$ cat config.mk
export PLATFORM = ihp-sg13g2
export DESIGN_NAME = pe_input_feeder
export DESIGN_NICKNAME = d
export VERILOG_FILES = /design/src/rtl/pe_input_feeder.sv
export SDC_FILE = /design/constraint.sdc
export NUM_CORES = 1
export LEC_CHECK = 0
export ABC_AREA = 1
export BUFFER_PORTS_ARGS = -buffer_cell sg13g2_buf_2
export CORE_UTILIZATION = 58
export DETAILED_ROUTE_END_ITERATION = 12
export GPL_TIMING_DRIVEN = 1
export PLACE_DENSITY = 0.94
export RECOVER_POWER = 50
export SLEW_MARGIN = 20
export SYNTH_ARGS = -nofsm -noshare
export SYNTH_HDL_FRONTEND = slang
export SYNTH_SLANG_ARGS = --single-unit
$ cat constraint.sdc
create_clock -name clk -period 2.7 [get_ports clk]
set_input_delay 0.135 -clock clk [delete_from_list [all_inputs] [get_ports clk]]
set_output_delay 0.135 -clock clk [all_outputs]
set_load 0.01 [all_outputs]
$ cat src/rtl/pe_input_feeder.sv
// rtl/pe_input_feeder.sv - skewed pixel feeder with walking start token for the PE array
// Lane i of img carries the pixel stream delayed by i advances; start marks pixel 0 per lane.
module pe_input_feeder #(
    parameter int IMG_ROW = 13,
    parameter int LEN_W   = 8
) (
    input  logic                 clk,
    input  logic                 reset,
    input  logic                 go,
    input  logic [LEN_W-1:0]     cfg_len,
    input  logic [2:0]           cfg_channel,
    input  logic                 pix_valid,
    input  logic [7:0]           pix_data,
    output logic                 pix_ready,
    output logic [IMG_ROW*8-1:0] img,
    output logic [IMG_ROW-1:0]   start,
    output logic [IMG_ROW-1:0]   pe_reset,
    output logic [2:0]           channel_packed,
    output logic                 busy,
    output logic                 done
);

    localparam int DW = (IMG_ROW > 2) ? $clog2(IMG_ROW - 1) : 1;
    localparam logic [DW-1:0] DRAIN_LAST = DW'(IMG_ROW - 2);

    typedef enum logic [2:0] {
        S_IDLE,
        S_CLEAR,
        S_RUN,
        S_DRAIN,
        S_DONE
    } state_t;

    state_t state_q, state_d;

    logic [LEN_W-1:0]     len_q, len_d;
    logic [LEN_W-1:0]     count_q, count_d;
    logic [DW-1:0]        drain_q, drain_d;
    logic [2:0]           channel_q, channel_d;
    logic [IMG_ROW*8-1:0] img_q, img_d;
    logic [IMG_ROW-1:0]   token_q, token_d;
    logic [IMG_ROW-1:0]   start_q, start_d;
    logic [IMG_ROW-1:0]   pe_reset_q, pe_reset_d;

    logic       beat;
    logic       advance;
    logic       first;
    logic [7:0] adv_byte;

    always_ff @(posedge clk) begin
        if (reset) begin
            state_q <= S_IDLE;
        end else begin
            state_q <= state_d;
        end
    end

    always_comb begin
        state_d = state_q;
        case (state_q)
            S_IDLE:  if (go) state_d = S_CLEAR;
            S_CLEAR: state_d = (len_q == '0) ? S_DONE : S_RUN;
            S_RUN:   if (beat && (count_q == len_q - LEN_W'(1))) state_d = S_DRAIN;
            S_DRAIN: if (drain_q == DRAIN_LAST) state_d = S_DONE;
            S_DONE:  state_d = S_IDLE;
            default: state_d = S_IDLE;
        endcase
    end

    always_comb begin
        pix_ready = (state_q == S_RUN);
        busy      = (state_q != S_IDLE);
        done      = (state_q == S_DONE);
    end

    always_comb begin
        beat     = pix_valid && pix_ready;
        advance  = ((state_q == S_RUN) && beat) || (state_q == S_DRAIN);
        adv_byte = (state_q == S_RUN) ? pix_data : 8'h00;
        first    = (state_q == S_RUN) && (count_q == '0);

        len_d      = len_q;
        count_d    = count_q;
        channel_d  = channel_q;
        img_d      = img_q;
        token_d    = token_q;
        start_d    = '0;
        pe_reset_d = '0;
        drain_d    = (state_q == S_DRAIN) ? drain_q + DW'(1) : '0;

        if ((state_q == S_IDLE) && go) begin
            len_d      = cfg_len;
            channel_d  = cfg_channel;
            count_d    = '0;
            token_d    = '0;
            pe_reset_d = '1;
        end
        if (state_q == S_CLEAR) begin
            img_d = '0;
        end
        // The token bit leaving the top lane is simply dropped.
        if (advance) begin
            img_d   = {img_q[IMG_ROW*8-9:0], adv_byte};
            token_d = {token_q[IMG_ROW-2:0], first};
            start_d = {token_q[IMG_ROW-2:0], first};
        end
        if ((state_q == S_RUN) && beat) begin
            count_d = count_q + LEN_W'(1);
        end
    end

    always_ff @(posedge clk) begin
        if (reset) begin
            len_q      <= '0;
            count_q    <= '0;
            drain_q    <= '0;
            channel_q  <= '0;
            img_q      <= '0;
            token_q    <= '0;
            start_q    <= '0;
            pe_reset_q <= '0;
        end else begin
            len_q      <= len_d;
            count_q    <= count_d;
            drain_q    <= drain_d;
            channel_q  <= channel_d;
            img_q      <= img_d;
            token_q    <= token_d;
            start_q    <= start_d;
            pe_reset_q <= pe_reset_d;
        end
    end

    assign img            = img_q;
    assign start          = start_q;
    assign pe_reset       = pe_reset_q;
    assign channel_packed = channel_q;

endmodule

# ---- Yosys cells after proc, flatten, opt, wreduce, memory -nomap -nowiden
# Index checks and enable logic that the tools add are counted.
dict set report word_totals {
  word_cells 52
  register_bits 168
}
dict set report op_classes {
  reduce_logical 16
  n_addsub 3
  eq_ne 9
  muxes 13
  n_bitwise 2
}
# op count
set op_table {}
lappend op_table {{$mux 104} 2}
lappend op_table {{$mux 12} 2}
lappend op_table {{$mux 8} 3}
lappend op_table {{$logic_not 8->1} 2}
lappend op_table {{$mux 13} 1}
lappend op_table {{$mux 3} 4}
lappend op_table {{$pmux 3 s4} 1}
lappend op_table {{$add 8x1->8 const B} 1}
lappend op_table {{$eq 8x8->1} 1}
lappend op_table {{$sub 8x1->8 const B} 1}
lappend op_table {{$eq 3x2->1 const B} 2}
lappend op_table {{$reduce_bool 2->1} 3}
lappend op_table {{$logic_and 1x1->1} 5}
lappend op_table {{$add 4x1->4 const B} 1}
lappend op_table {{$eq 4x4->1 const B} 1}
lappend op_table {{$ne 2x2->1 const B} 2}
lappend op_table {{$reduce_or 2->1} 2}
lappend op_table {{$eq 3x1->1 const B} 1}
lappend op_table {{$eq 3x3->1 const B} 1}
lappend op_table {{$logic_not 3->1} 1}
lappend op_table {{$reduce_and 3->1} 1}
lappend op_table {{$reduce_bool 3->1} 1}
lappend op_table {{$ne 2x1->1 const B} 1}
lappend op_table {{$not 1->1} 2}
lappend op_table {{$logic_or 1x1->1} 1}

# ---- Depth between registers and ports, before layout
dict set report depth {
  ltp_word 6
  ltp_mapped 14
  mapped_depth_nobuf 13
}

# ---- Worst setup path before layout
# OpenSTA, ideal clock, no wires.
dict set report synth_timing {
  path_type {register to register}
  from {reg state_q[2]}
  to {reg state_q[0]}
  stages_incl_launch_ff 15
  setup_ns 0.125
  synth_period_minus_slack_ns 1.187
  arrival_time_ns 1.063
  path_buffers 1
  path_slack_ns 1.513
  path_cell_list {dfrbpq_1 -> nor2_2 -> nand2_2 -> nor2b_1 -> buf_4 -> nand2_2 -> nor2_1 -> nand2_1 -> nor2_1 -> nand2_1 -> nor2_2 -> nand3_1 -> nand2_2 -> nand3_1 -> a21oi_2}
}
dict set report synth_via {
  elab_chain_cells 5
  elab_cells_between_ends 11
  classes_between {eq/ne (6); mux (1); reduce/logical (4)}
}
# item line_no
set synth_lines {}
lappend synth_lines {{start, declared} 34} ;# state_t state_q, state_d;
lappend synth_lines {{start signal, assigned} 54} ;# state_q <= state_d;
lappend synth_lines {{$eq 3x2->1} {60, 71}}
lappend synth_lines {{$logic_and 1x1->1} 77} ;# beat = pix_valid && pix_ready;
lappend synth_lines {{$logic_and 1x1->1} 63} ;# S_RUN: if (beat && (count_q == len_q - LEN_W'(1))) state_d = S_DRAIN;
lappend synth_lines {{$ne 2x1->1 (no line)} n/a}
lappend synth_lines {{$reduce_and 3->1 (no line)} n/a}
# Parallel ways exist; a longest one is shown, timed or not.
# A chain may end at the register's enable or synchronous reset.

# ---- Worst setup path after layout
dict set report layout_timing {
  from {reg state_q[2]}
  to {reg img_q[52], in the netlist img[52]}
}
dict set report layout_via {
  elab_chain_cells 5
  elab_cells_between_ends 8
  classes_between {eq/ne (3); mux (1); reduce/logical (4)}
}
# item line_no
set layout_lines {}
lappend layout_lines {{$eq 3x2->1} {71, 78}}
lappend layout_lines {{$logic_and 1x1->1} 77}
lappend layout_lines {{$logic_and 1x1->1} 78} ;# advance = ((state_q == S_RUN) && beat) || (state_q == S_DRAIN);
lappend layout_lines {{$logic_or 1x1->1} 78}
lappend layout_lines {{$mux 104 or $reduce_bool 2->1 (tied branches)} n/a}
lappend layout_lines {{end signal, assigned} 127} ;# img_q <= img_d;
lappend layout_lines {{end, declared} 40} ;# logic [IMG_ROW*8-1:0] img_q, img_d;
# Parallel ways exist; a longest one is shown, timed or not.

==> out/metrics.yaml <==
status:
  status: "finished with violations"
  violations: "negative hold slack, max-fanout violations"
pwr:
  power_leakage_uw: 0.361
  ir_drop_v: 0.00675
  p_per_area_nw_per_um2: 428
  total_power_uw: 6810
sta:
  layout_min_cycle_time_ns: 2.01
  tightestPinTransition_ns: 0.325
  setup_viol: 0
  drv_fanout: 1
  slew_headroom: 0.870
  grt_setup_unrepaired: "no"
  fin_ws_ns: 0.690
  whs_ns: -0.00300
  max_freq_ghz: 0.497
  hold_viol_final: 1
  tns_ns: 0
  slew_viol_final: 0
  post-route-period-util: 0.745
  fin_skew_ns: 0.00800
global_routing:
  grt_pass1_wl_um: 41200
  grt_pass1_vias: 5702
  grt_overflow: 0
  grtUsageTotal: 0.115
  antenna_found_initial: 0
  grt_max_degree: 17
setup_path:
  reg2reg_to: "img[52]"
  ff2ff_path_depth: 12
  arrival_ns: 2.25
  worst_r2r_startpoint: "state_q[2]"
  cpMostUsedCell: "buf_1"
  crit_path_end_kind: "flop"
  cp.required_ns: 2.94
  worst-path-buf-inv: 6
  path_delay_family: "buffers and inverters"
  cp_max_fo: 8
  critPathSlowestCell: "nor2b_1"
  path_class: "flop to flop"
  rrSetupSlack_ns: 0.69
  cp-start-kind: "flop"
  crit_start: "state_q[2]"
  crit_end: "img[52]"
  worst_path_largest_cell_delay_ns: 0.22
  cp.depth: 12
  path_cells: "nor2_1, nand2_1, nor2b_1, nor2_1, inv_1, buf_1, buf_1, buf_1, buf_1, buf_1, a22oi_1, nor2_1"
clock_network:
  cts_max_level: 5
  postCtsHoldBufs: 18
  clk_pin_slew_ns: 0.03
  cts-root-buf: "buf_8"
  postCtsResizedCells: 0
  cts_setup_buffers: 0
  numCtsBuffers: 49
  cts.path.max_buffers: 3
  clock_latency_ns: 0.37
  cts_num_sinks: 156
  cts_tree: "built"
place:
  port_buffers: 158
  place_area_um2: 14300
  routabilityCongestion: 0.554
  hpwl_um: 18500
  preCtsSetupSlack_ns: 0.862
  dp_cells: 951
cells_and_area:
  final_common_cell: "buf_1"
  fin_nets: 1045
  insertedDiodeCount: 0
  fin_cells: 1024
  layout_common_cells: "200 x buf_1, 156 x dfrbpq_1, 156 x tiehi, 134 x nor2_1, 115 x a22oi_1"
  final_area_um2: 15900
  regArea_um2: 7640
  syn2layout_area_growth_pct: 34.5
  multi_input_area_um2: 3430
  num-fill-cells: 762
  drive_gt1_frac: 0.0781
detailed_routing:
  drc: 0
  drt_iter0_markers: 343
  first_pass_iters: 4
  drtAntennaViolNets: 0
  vias: 5891
  via_per_inst: 5.75
  drt_wl_total_um: 27100
  drt-wirelength-per-cell_um: 26.5
synth:
  synth_compound_area_frac: 0.142
  synthCells: 631
  yosysUniqueCellTypes: 29
  synth-simple-area-share: 0.143
  synth_mux_area_frac: 0
  syn_area_per_cell_um2: 18.7
  synth_comb_area_leader: "simple AND/OR/NAND/NOR gates"
  yosysSeqAreaShare: 0.646
  ys_seq_elements: 156
  synth_xor_area_frac: 0.00614
  yosys_warnings: 1
  syn_area_um2: 11800
min_path:
  hold_path_depth: 3
  holdCritPathClass: "primary input to flop"
flow_run:
  maxCapViolations: 0
floorplan:
  start_util: 0.595
  taps: 0
  placementRows: 37
  die_width_um: 178
  die_height_um: 178
  core_um2: 19900
  dieArea_um2: 31600
  ios: 159
[through the flow]
step / utilization / hold slack, ns
2_1_floorplan: - / 0.234
3_3_place_gp: 0.721 / 0.258
3_5_place_dp: 0.721 / 0.261
4_1_cts: 0.812 / 0.00240
5_1_grt: 0.801 / 0.00554
6_report: 0.801 / -0.00300
[power breakdown]
group | internal [uW] | total (uW) | switching (uW)
Combinational | 266 | 948 | 682
Clock | 1760 | 2560 | 800
Sequential | 3260 | 3300 | 44.9
[sequential cells by signal (all words and copies together), names as in the netlist]
name            flops
img               104
start              13
drain_q             4
token_q            12
channel_packed      3
count_q             8
state_q             3
pe_reset            1
len_q               8
[worst reg2reg max path, stage by stage, from the launching register on]
cell	delay, ns
dfrbpq_1	0.19
nor2_1	0.12
nand2_1	0.11
nor2b_1	0.22
nor2_1	0.07
inv_1	0.05
buf_1	0.15
buf_1	0.17
buf_1	0.19
buf_1	0.20
buf_1	0.21
a22oi_1	0.13
nor2_1	0.07
[how the worst min path moves through the flow]
stage | startpoint | to | slack [ns]
floorplan | cfg_channel[0] | channel_packed[0] | 0.23
global placement | drain_q[0] | drain_q[0] | 0.26
detailed placement | drain_q[0] | drain_q[0] | 0.26
CTS | pix_data[7] | img[7] | 0.002
global route | cfg_len[1] | len_q[1] | 0.006
finish | cfg_len[1] | len_q[1] | -0.003
[kinds of logic after synthesis]
kind of cell	Yosys count
other	1
buffers and inverters	93
AO/OA/AOI/OAI	159
AND/OR/NAND/NOR	217
flip-flops	156
XOR/XNOR	5
[per-layer routing]
layer	up-vias	track usage	wire, um	share of wire
Metal1	2927	-	-	-
Metal2	2690	0.319	14900	0.55
Metal3	272	0.154	10700	0.39
Metal4	2	0.00444	1550	0.057
Metal5	-	0	4	0.00015
[cell type report]
class | count | share of cell area
clock inverters | 4 | 0.00137
multi-input cells | 381 | 0.216
flip-flops and latches | 156 | 0.480
inverters | 35 | 0.0121
clock buffers | 49 | 0.0945
tie cells | 156 | 0.0712
repair buffers | 243 | 0.125
[Yosys cell counts (all sizes together)]
library cell / n / share of area
nand2: 44 / 0.028
xnor2: 3 / 0.0037
a22oi: 115 / 0.11
buf: 58 / 0.046
a21oi: 23 / 0.018
tiehi: 1 / 0.00061
and2: 1 / 0.00077
nor2: 136 / 0.084
xor2: 2 / 0.0025
nor4: 2 / 0.0018
inv: 35 / 0.016
o21ai: 17 / 0.013
nand4: 1 / 0.00092
a221oi: 4 / 0.0049
nor3: 6 / 0.0058
nand3: 10 / 0.0077
dfrbpq: 156 / 0.65
nand3b: 1 / 0.0011
nand2b: 2 / 0.0015
and3: 1 / 0.0011
nor2b: 13 / 0.010
Note: power is estimated with default switching activity, not from simulation.
